--- src/rtl/spi_reg_arbiter.sv ---
`default_nettype none
// ============================================================================
// Module   : spi_reg_arbiter
// Function : Shares one register bus between the SPI slave and an internal
//            requester. SPI has priority, with a starvation guard for the
//            internal port. Optional SPI write protection of the upper address
//            range is enabled by the macro REG_ARB_WR_PROTECT_EN.
// Revision : 1.0 - initial release
// ============================================================================
module spi_reg_arbiter #(
   parameter int                ADDR_W       = 8,
   parameter int                DATA_W       = 8,
   parameter int                RD_LATENCY   = 1,
   parameter int                STARVE_LIMIT = 4,
   parameter logic [ADDR_W-1:0] PROTECT_BASE = 'hF0
) (
   input  logic              clock_in,
   input  logic              reset_n_in,
   input  logic              spi_req,
   input  logic              spi_wr,
   input  logic [ADDR_W-1:0] spi_addr,
   input  logic [DATA_W-1:0] spi_wdata,
   output logic              spi_ack,
   output logic [DATA_W-1:0] spi_rdata,
   input  logic              int_req,
   input  logic              int_wr,
   input  logic [ADDR_W-1:0] int_addr,
   input  logic [DATA_W-1:0] int_wdata,
   output logic              int_ack,
   output logic [DATA_W-1:0] int_rdata,
   output logic [ADDR_W-1:0] bus_addr,
   output logic [DATA_W-1:0] bus_wdata,
   output logic              bus_wr_en,
   output logic              bus_rd_en,
   input  logic [DATA_W-1:0] bus_rd_data,
   output logic              grant_spi,
   output logic              wr_violation
);

   typedef enum logic [1:0] {
      ST_IDLE  = 2'd0,
      ST_ISSUE = 2'd1,
      ST_WAIT  = 2'd2,
      ST_ACK   = 2'd3
   } state_t;

   localparam logic [3:0] c_wait_init    = (RD_LATENCY > 0) ? 4'(RD_LATENCY - 1) : 4'd0;
   localparam logic [7:0] c_starve_limit = 8'(STARVE_LIMIT);
`ifdef REG_ARB_WR_PROTECT_EN
   localparam bit         c_protect_en   = 1'b1;
`else
   localparam bit         c_protect_en   = 1'b0;
`endif

   state_t              r_state;
   state_t              w_state_nxt;
   logic                r_cap_spi;
   logic                r_cap_wr;
   logic [ADDR_W-1:0]   r_cap_addr;
   logic [DATA_W-1:0]   r_cap_wdata;
   logic [3:0]          r_wait_cnt;
   logic [7:0]          r_starve_cnt;
   logic                w_grant;
   logic                w_int_wins;
   logic                w_protect;
   logic                w_sample;

   // The internal port wins only when SPI is idle or the guard has tripped.
   assign w_int_wins = int_req & (~spi_req | (r_starve_cnt == c_starve_limit));
   assign w_grant    = (r_state == ST_IDLE) & (spi_req | int_req);
   assign w_protect  = c_protect_en & r_cap_spi & r_cap_wr & (r_cap_addr >= PROTECT_BASE);
   assign w_sample   = ~r_cap_wr & (((r_state == ST_ISSUE) & (RD_LATENCY == 0)) |
                                    ((r_state == ST_WAIT)  & (r_wait_cnt == 4'd0)));

   // The bus fields are the captured command, so they hold between transactions.
   assign bus_addr  = r_cap_addr;
   assign bus_wdata = r_cap_wdata;
   assign grant_spi = r_cap_spi;

   always_ff @(posedge clock_in or negedge reset_n_in) begin
      if (!reset_n_in) begin
         r_state <= ST_IDLE;
      end else begin
         r_state <= w_state_nxt;
      end
   end

   always_comb begin
      w_state_nxt = r_state;
      bus_wr_en   = 1'b0;
      bus_rd_en   = 1'b0;
      spi_ack     = 1'b0;
      int_ack     = 1'b0;
      case (r_state)
         ST_IDLE: begin
            if (spi_req || int_req) begin
               w_state_nxt = ST_ISSUE;
            end
         end
         ST_ISSUE: begin
            bus_wr_en = r_cap_wr & ~w_protect;
            bus_rd_en = ~r_cap_wr;
            if (r_cap_wr || (RD_LATENCY == 0)) begin
               w_state_nxt = ST_ACK;
            end else begin
               w_state_nxt = ST_WAIT;
            end
         end
         ST_WAIT: begin
            if (r_wait_cnt == 4'd0) begin
               w_state_nxt = ST_ACK;
            end
         end
         ST_ACK: begin
            spi_ack     = r_cap_spi;
            int_ack     = ~r_cap_spi;
            w_state_nxt = ST_IDLE;
         end
         default: begin
            w_state_nxt = ST_IDLE;
         end
      endcase
   end

   always_ff @(posedge clock_in or negedge reset_n_in) begin
      if (!reset_n_in) begin
         r_cap_spi    <= 1'b0;
         r_cap_wr     <= 1'b0;
         r_cap_addr   <= '0;
         r_cap_wdata  <= '0;
         r_wait_cnt   <= 4'd0;
         r_starve_cnt <= 8'd0;
         spi_rdata    <= '0;
         int_rdata    <= '0;
      end else begin
         if (w_grant) begin
            r_cap_spi   <= ~w_int_wins;
            r_cap_wr    <= w_int_wins ? int_wr    : spi_wr;
            r_cap_addr  <= w_int_wins ? int_addr  : spi_addr;
            r_cap_wdata <= w_int_wins ? int_wdata : spi_wdata;
         end

         if (r_state == ST_ISSUE) begin
            r_wait_cnt <= c_wait_init;
         end else if ((r_state == ST_WAIT) && (r_wait_cnt != 4'd0)) begin
            r_wait_cnt <= r_wait_cnt - 4'd1;
         end

         if (w_sample) begin
            if (r_cap_spi) begin
               spi_rdata <= bus_rd_data;
            end else begin
               int_rdata <= bus_rd_data;
            end
         end

         // Counts SPI grants that overtook a pending internal request.
         if (r_state == ST_IDLE) begin
            if (!int_req || (w_grant && w_int_wins)) begin
               r_starve_cnt <= 8'd0;
            end else if (w_grant) begin
               r_starve_cnt <= r_starve_cnt + 8'd1;
            end
         end
      end
   end

`ifdef REG_ARB_WR_PROTECT_EN
   logic r_wr_violation;

   always_ff @(posedge clock_in or negedge reset_n_in) begin
      if (!reset_n_in) begin
         r_wr_violation <= 1'b0;
      end else if ((r_state == ST_ISSUE) && w_protect) begin
         r_wr_violation <= 1'b1;
      end
   end

   assign wr_violation = r_wr_violation;
`else
   assign wr_violation = 1'b0;
`endif

endmodule
`default_nettype wire

--- config.mk ---
export PLATFORM = asap7
export DESIGN_NAME = spi_reg_arbiter
export DESIGN_NICKNAME = d
export VERILOG_FILES = /design/src/rtl/spi_reg_arbiter.sv
export SDC_FILE = /design/constraint.sdc
export NUM_CORES = 1
export LEC_CHECK = 0
export BUFFER_PORTS_ARGS = -buffer_cell BUFx3_ASAP7_75t_R
export CORE_MARGIN = 0.75
export CORE_UTILIZATION = 59
export CORNER = WC
export DETAILED_ROUTE_END_ITERATION = 6
export PLACE_DENSITY = 0.88
export SETUP_SLACK_MARGIN = 30.0
export SLEW_MARGIN = 20
export SYNTH_ARGS = -nofsm -noshare
export SYNTH_HDL_FRONTEND = slang
export SYNTH_SLANG_ARGS = --single-unit
--- constraint.sdc ---
# times in ps, capacitances in fF
create_clock -name clock_in -period 1100 [get_ports clock_in]
set_input_delay 165 -clock clock_in [delete_from_list [all_inputs] [get_ports clock_in]]
set_output_delay 165 -clock clock_in [all_outputs]
set_load 2 [all_outputs]
==> reports/results.ini, run 1 <==
[floorplan]
dieWidth_um = 10.0
die_height_um = 10.0
design.die.area_um2 = 101
rows = 31
start_util_pct = 60.4
ios = 84
fp.coreArea_um2 = 71.0

[power]
peakVddDrop_mv = 1.24
p_leak_nw = 517
pwr_density_cell_nw_per_um2 = 3710
total_power_uw = 197

[layout]
layout_commonest_cell = BUFx3
fillers = 355
layout.cells.most_common_list = BUFx3, INVx1, DFFASRHQNx1, TIEHIx1, NAND2x1
area_delta_synth_final_pct = 24.0
drive_gt1_share_pct = 39.4
layout.nets = 459
diodes = 0

[worst_hold_path]
hold_path_startpoint = r_wait_cnt[0]
whs_path_depth = 1
min_to = r_wait_cnt[0]
hold_path.class = reg2reg

[grt]
grt_max_degree = 49
grt_pass1_wl_um = 1310
grt_use_total_pct = 9.87
grt_overflow = 0
grt_pass1_vias = 3061

[sta]
finalSetupViolations = 0
fmax_mhz = 1650
worst_pin_slew_ps = 218
finalMaxSlewViolations = 0
final.min_clock_period_ps = 606
fin_crit_sh_pct = 55.1
timing.setup.tns_ps = 0
relSlewSlack_pct = 31.9
rsz0062_at_grt = no
worst_clock_skew_ps = 10.9
hold_violations = 0

[setup_path]
crit_required_ps = 935
crit_type = reg2out
reg2regPathDepth = 5
crit_fanout = 12
rrSetupSlack_ps = 640
crit_path_start_kind = register
arrival_ps = 441
critPathCaptureType = primary output
r2r-end = bus_wdata[2]
rr_startpoint = r_state[0]

[yosys]
yosysSeqAreaShare_pct = 42.4
synth_area_leaders = DFFASRHQNx1, OA31x2, OA211x2
synth_top_area_share_pct = 42.4
synth_cell_type_count = 29
avgSynthCellArea_um2 = 0.144
synth_warnings = 1
syn_inst = 298
synth_area_um2 = 42.9
synth_seq_cells = 48
synth_top_cell_by_area = DFFASRHQNx1

[drt]
drt-initial-drc-count = 90
num_vias = 3115
drt-total-wl_um = 811
first_pass_iters = 4
routed_via_density = 6.54
remaining_drc_errors = 0
avgRoutedWirePerCell_um = 1.70
ant_nets = 0

[cts]
cts_buffers = 5
cts.repair.resized = 0
cts_tree = built
numClockSinks = 48
post-cts-setup-buffers = 0
cts_hold_buf = 0
cts.path.max_buffers = 2
clkLatencyLatePin_ps = 85
cts_root_buf = BUFx2
cts_max_level = 2
clkTransAtPathRegs_ps = 71

[place]
gp_congestion = 0.530
dp_hpwl_um = 607
portBuffers = 82

[flow_run]
cap_violations = 0

[outcome]
status = finished, final reports clean

==> per-layer routing <==
| layer | GRT usage [%] | part of all wire, % | routed length (um) |
|---|---|---|---|
| M7 | 0 | 0 | 0 |
| M6 | 0 | 0 | 0 |
| M5 | 2.60 | 3.9 | 32 |
| M4 | 3.35 | 12 | 94 |
| M3 | 21.8 | 51 | 414 |
| M2 | 20.3 | 33 | 269 |
==> area by class of cell <==
type	count	area (um2)	area share, %
multi-input cells	176	20.6	38.8
flip-flops and latches	48	18.2	34.2
repair buffers	84	7.58	14.3
inverters	49	2.14	4.03
tie cells	49	2.14	4.03
well taps	62	1.81	3.40
clock buffers	6	0.539	1.01
clock inverters	2	0.175	0.329
==> cells by family after synthesis <==
logic type / synth area share (%)
xor gates and xnor gates: 1.50
buffers and inverters: 9.35
and+or+nand+nor: 20.0
AOI/OAI and AO/OA: 26.5
other: 0.204
DFF: 42.4
==> report_power, final <==
group / total (mW) / internal (mW) / leakage [nW] / switching (mW)
Sequential: 0.0755 / 0.0593 / 111 / 0.0161
Combinational: 0.102 / 0.0560 / 395 / 0.0455
Clock: 0.0200 / 0.00688 / 10.8 / 0.0131
==> critical path, cell delays in order (launching register included) <==
cell and delay, ps:
DFFASRHQNx1 166, INVx1 86, NAND2x1 44, NOR2x1 23
BUFx3 37
==> worst max-delay path by stage <==
stage | depth (start not counted) | endpoint | slack (ps) | start
2_1_floorplan | 6 | bus_addr[0] | 665 | spi_req
3_3_place_gp | 4 | bus_addr[4] | 499 | spi_req
3_5_place_dp | 6 | bus_addr[1] | 559 | spi_req
4_1_cts | 4 | bus_wr_en | 499 | r_state[0]
5_1_grt | 4 | bus_wr_en | 477 | r_state[0]
6_report | 4 | bus_wr_en | 494 | r_state[0]
==> stage by stage <==
step	util (%)	setup WS [ps]	hold slack, ps	instances	cell area, um2
after floorplan	-	665	86.3	345	45.0
after global placement	73.4	499	90.0	466	52.1
after detailed placement	74.0	559	94.7	468	52.5
after CTS	75.0	499	92.3	476	53.2
after global routing	75.0	477	88.0	476	53.2
final	75.0	494	91.2	476	53.2
==> flip-flops by register name, indices dropped and copies added (netlist names) <==
register / cells
r_starve_cnt: 8
int_rdata: 8
spi_rdata: 8
r_wait_cnt: 4
r_cap_wr: 1
bus_addr: 8
bus_wdata: 8
r_state: 2
grant_spi: 1
==> cells in the mapped netlist, drive strengths merged <==
master     number
INV            49
DFFASRHQN      48
BUF            23
NAND2          23
AND2           22
OA211          21
AO21           19
NOR2           18
AO22           17
OA31           17
AND3            7
OR3             6
AND5            5
OAI21           3
OR4             3
XNOR2           3
AND4            2
AO31            2
AO32            2
OR5             2
AOI21           1
OAI22           1
OR2             1
TIEHI           1
TIELO           1
XOR2            1
No activity file was read; power rests on OpenSTA's default activity.
==> run 2: changes to the inputs <==
Settings changed: CORE_UTILIZATION 59 to 55, PLACE_DENSITY 0.88 to 0.83.
Clock period 1100 ps to 620 ps, I/O delays scaled along.
==> run 2 against run 1 <==
Design area increased by 0.11%. Cell count is 1.3% higher. Via count down 1.5%. Critical path depth grew 1. Worst setup slack got worse by 370 ps. First-iteration DRC count fell by 5.6%. Sequential share of layout area about the same. Clock-buffer cell count shrank 1. Sequential power increased by 72%. Largest cell class unchanged. Critical path type unchanged. Global-route usage is 0.48 points lower. Routed wire length down 0.74%.
==> reports/results.ini, run 2 (synthesis results as in run 1) <==
[cts]
clkTransAtPathRegs_ps = 74
cts_root_buf = BUFx2
post-cts-setup-buffers = 0
clkLatencyLatePin_ps = 86
cts_tree = built
cts.path.max_buffers = 2
numClockSinks = 48
cts.repair.resized = 0
cts_max_level = 2
cts_hold_buf = 0
cts_buffers = 5

[layout]
fillers = 410
area_delta_synth_final_pct = 24.2
layout.cells.most_common_list = BUFx3, INVx1, DFFASRHQNx1, TIEHIx1, NAND2x1
drive_gt1_share_pct = 40.0
stdcell_count = 482
diodes = 0
layout.nets = 463
layout_commonest_cell = BUFx3
multi_input_area_um2 = 20.6
ff_latch_area_um2 = 18.2

[setup_path]
crit_path_start_kind = register
reg2regPathDepth = 4
critPathCaptureType = primary output
slowest_stage = DFFASRHQNx1
crit_fanout = 11
crit_type = reg2out
cpPeakStageDelay_ps = 105
path_cells = BUFx2 > INVx1 > NAND2x1 > NOR2x1 > BUFx3
arrival_ps = 408
crit_required_ps = 527

[worst_hold_path]
hold_path.class = in2reg
whs_path_depth = 2

[floorplan]
rows = 32
start_util_pct = 56.4
fp.coreArea_um2 = 76.0
die_height_um = 10.3
ios = 84
dieWidth_um = 10.3
design.die.area_um2 = 107

[drt]
ant_nets = 0
first_pass_iters = 2
drt-initial-drc-count = 85
drt-total-wl_um = 805
remaining_drc_errors = 0
wl_m4_um = 80
avgRoutedWirePerCell_um = 1.67
routed_via_density = 6.37
m2Wirelength_um = 296
num_vias = 3069
m3WireLength_um = 392

[power]
peakVddDrop_mv = 2.13
p_leak_nw = 513
total_power_uw = 347
pwr_density_cell_nw_per_um2 = 6510

[grt]
grt_use_total_pct = 9.39
grt_overflow = 0
grt_pass1_wl_um = 1350
grt_pass1_vias = 2999
grt_max_degree = 49

[sta]
worst_pin_slew_ps = 222
finalMaxSlewViolations = 0
relSlewSlack_pct = 30.7
hold_violations = 0
timing.setup.tns_ps = 0
finalSetupViolations = 0
worst_clock_skew_ps = 10.3
final.min_clock_period_ps = 501
fmax_mhz = 2000
rsz0062_at_grt = no
fin_crit_sh_pct = 80.8

[place]
placed_cells = 474
dp_hpwl_um = 607
gp_congestion = 0.549
portBuffers = 82

[flow_run]
cap_violations = 0

[outcome]
status = finished, final reports clean

[run 2: routing by layer]
metal  share of wire (%)  track usage (%)  vias to the layer above
M7                     0                0                        -
M1                     -                -                     1197
M4                   9.9             3.11                       37
M5                   4.3             2.85                        0
M6                     0                0                        0
M2                    37             20.9                     1647
M3                    49             18.9                      188
[run 2: stage by stage]
stage / instance area, um2 / setup WS [ps] / hold WS, ps / util (%)
global route: 53.3 / 96.0 / 13.1 / 70.0
finish: 53.3 / 119 / 21.1 / 70.0
CTS: 53.3 / 119 / 19.5 / 70.0
detailed placement: 52.6 / 206 / 92.7 / 69.2
floorplan: 45.0 / 226 / 64.8 / -
global placement: 52.6 / 213 / 90.7 / 69.2
[run 2: worst paths after layout]
| path | slack, ps | to | startpoint |
|---|---|---|---|
| worst max-delay path | 119 | bus_wr_en | r_state[0] |
| worst min-delay path | 21 | spi_rdata[6] | bus_rd_data[6] |
| worst max register to register | 203 | bus_addr[6] | r_starve_cnt[5] |
| worst min register to register | 90 | r_wait_cnt[0] | r_wait_cnt[0] |
| max in group asynchronous | 529 | bus_wdata[7] | reset_n_in |
| min in group asynchronous | 30 | int_rdata[2] | reset_n_in |
[run 2: final cells by class]
class                      instances  area share [%]
multi-input combinational        176            38.7
clock buffer                       5           0.684
tie                               49            4.02
inverter                          49            4.02
clock inverter                     3           0.520
timing repair buffer              88            14.4
tap                               64            3.50
sequential                        48            34.2
[run 2: critical path: cells and delay by family, from the launching register on]
family	cells	cell delay, ps
and+or+nand+nor	2	62
buffers and inverters	3	155
DFF	1	105
[run 2: power breakdown]
part,internal [mW],switching (mW)
clock network,0.00894,0.0245
logic,0.0980,0.0851
registers,0.105,0.0243
total,0.212,0.134
==> run 3: changes to the inputs <==
Clock period 620 ps to 480 ps, I/O delays scaled along.
==> run 3 against run 2 <==
Sequential cell count did not move. Total power rose by 30%. Critical path type unchanged. First-iteration DRC count is 47% lower. Critical path depth decreased by 2. Combinational power rose by 33%. Sequential share of layout area down 0.50 points. Design area is 1.5% higher. Via count up 2.1%.
==> reports/results.ini, run 3 (synthesis results as in run 1) <==
[outcome]
status = finished, final reports clean

[setup_path]
critPathCaptureType = primary output
arrival_ps = 356
crit_type = reg2out
crit_path_start_kind = register
crit_fanout = 7
crit_family = flip-flops
path_cells = INVx1 > AND3x1 > BUFx3
slowest_stage = DFFASRHQNx1
critPathBufInv = 2
cpPeakStageDelay_ps = 129
crit_required_ps = 408

[place]
dp_hpwl_um = 597
gp_congestion = 0.522
postPlaceCellArea_um2 = 52.6
dp_slack_ps = 73.9
portBuffers = 82

[sta]
worst_pin_slew_ps = 225
final.min_clock_period_ps = 428
relSlewSlack_pct = 29.6
timing.hold.ws_ps = 12.5
hold_violations = 0
fin_crit_sh_pct = 89.1
finalMaxSlewViolations = 0
worst_slack_ps = 52.1
worst_clock_skew_ps = 9.39
timing.setup.tns_ps = 0
finalSetupViolations = 0
rsz0062_at_grt = yes
fmax_mhz = 2340

[layout]
layout.cells.most_common_list = BUFx3, INVx1, DFFASRHQNx1, TIEHIx1, NAND2x1
ff_latch_area_um2 = 18.2
layout_commonest_cell = BUFx3
fillers = 390
fin_util_pct = 71.1
multi_input_area_um2 = 20.6
area_delta_synth_final_pct = 26.0
diodes = 0
drive_gt1_share_pct = 41.5
layout.nets = 474
final_cell_area_um2 = 54.0

[cts]
cts_tree = built
clkTransAtPathRegs_ps = 66
cts_buffers = 5
cts.path.max_buffers = 2
cts_root_buf = BUFx2
clkLatencyLatePin_ps = 85
cts_max_level = 2
numClockSinks = 48

[floorplan]
design.die.area_um2 = 107
ios = 84
rows = 32
start_util_pct = 56.4
dieWidth_um = 10.3
fp.coreArea_um2 = 76.0
die_height_um = 10.3

[drt]
remaining_drc_errors = 0
drt-initial-drc-count = 45
drt-total-wl_um = 805
ant_nets = 0
avgRoutedWirePerCell_um = 1.63
routed_via_density = 6.35
num_vias = 3133
first_pass_iters = 4

[grt]
grt_pass1_wl_um = 1340
grt_overflow = 0
grt_pass1_vias = 3075
grt_max_degree = 49
grt_use_total_pct = 9.44

[power]
p_leak_nw = 523
peakVddDrop_mv = 2.73
pwr_density_cell_nw_per_um2 = 8320

[flow_run]
cap_violations = 0

[worst_hold_path]
hold_path.class = in2async

==> run 3: cell types whose count changed in the layout (fill, tap and decap cells not counted), sizes merged <==
cell  delta
BUF     +11
==> run 3: final timing paths <==
kind / startpoint / end / slack, ps / depth (start not counted)
worst max-delay path: r_state[1] / int_ack / 52 / 3
worst min register to register: r_wait_cnt[0] / r_wait_cnt[0] / 90 / 1
worst min-delay path: reset_n_in / r_starve_cnt[6] / 13 / 1
max in group asynchronous: reset_n_in / grant_spi / 404 / 1
worst max register to register: r_state[1] / bus_addr[5] / 58 / 5
min in group clock_in: bus_rd_data[6] / spi_rdata[6] / 29 / 3
==> run 3: cell type report <==
type                            count  share of cell area [%]
Multi-Input combinational cell    176                    38.1
Sequential cell                    48                    33.7
Timing Repair Buffer               99                    15.7
Inverter                           49                    3.97
Tie cell                           49                    3.97
Tap cell                           64                    3.45
Clock buffer                        5                   0.674
Clock inverter                      3                   0.405
==> run 3: what timing repair did <==
action,in CTS,in global routing
endpoints found under the hold margin,0,16
hold buffers,0,8
endpoints found under the setup margin,2,3
gates resized for setup,0,1
setup buffers,1,2
==> run 3: worst register-to-register path, stage by stage (launching register included) <==
cell and delay [ps]:
DFFASRHQNx1 129, BUFx2 49, NAND2x1 45, AO21x2 43
BUFx6f 57, OA31x2 76
==> run 3: report_power, final <==
group / total [mW] / switching [mW] / internal, mW
registers: 0.166 / 0.0300 / 0.136
logic: 0.243 / 0.112 / 0.130
clock network: 0.0404 / 0.0297 / 0.0107
==> run 3: metrics by stage <==
stage	instances	total power [mW]
detailed placement	474	0.408
global placement	474	0.404
finish	493	0.449
floorplan	345	0.343
global route	493	0.469
CTS	483	0.448
==> run 3: metal layers <==
layer	GRT usage [%]	up-vias	wire length, um
M7	0	-	0
M6	0	0	0
M5	2.66	0	30
M4	3.52	36	85
M3	20.4	199	405
M2	19.1	1679	283
M1	-	1219	-
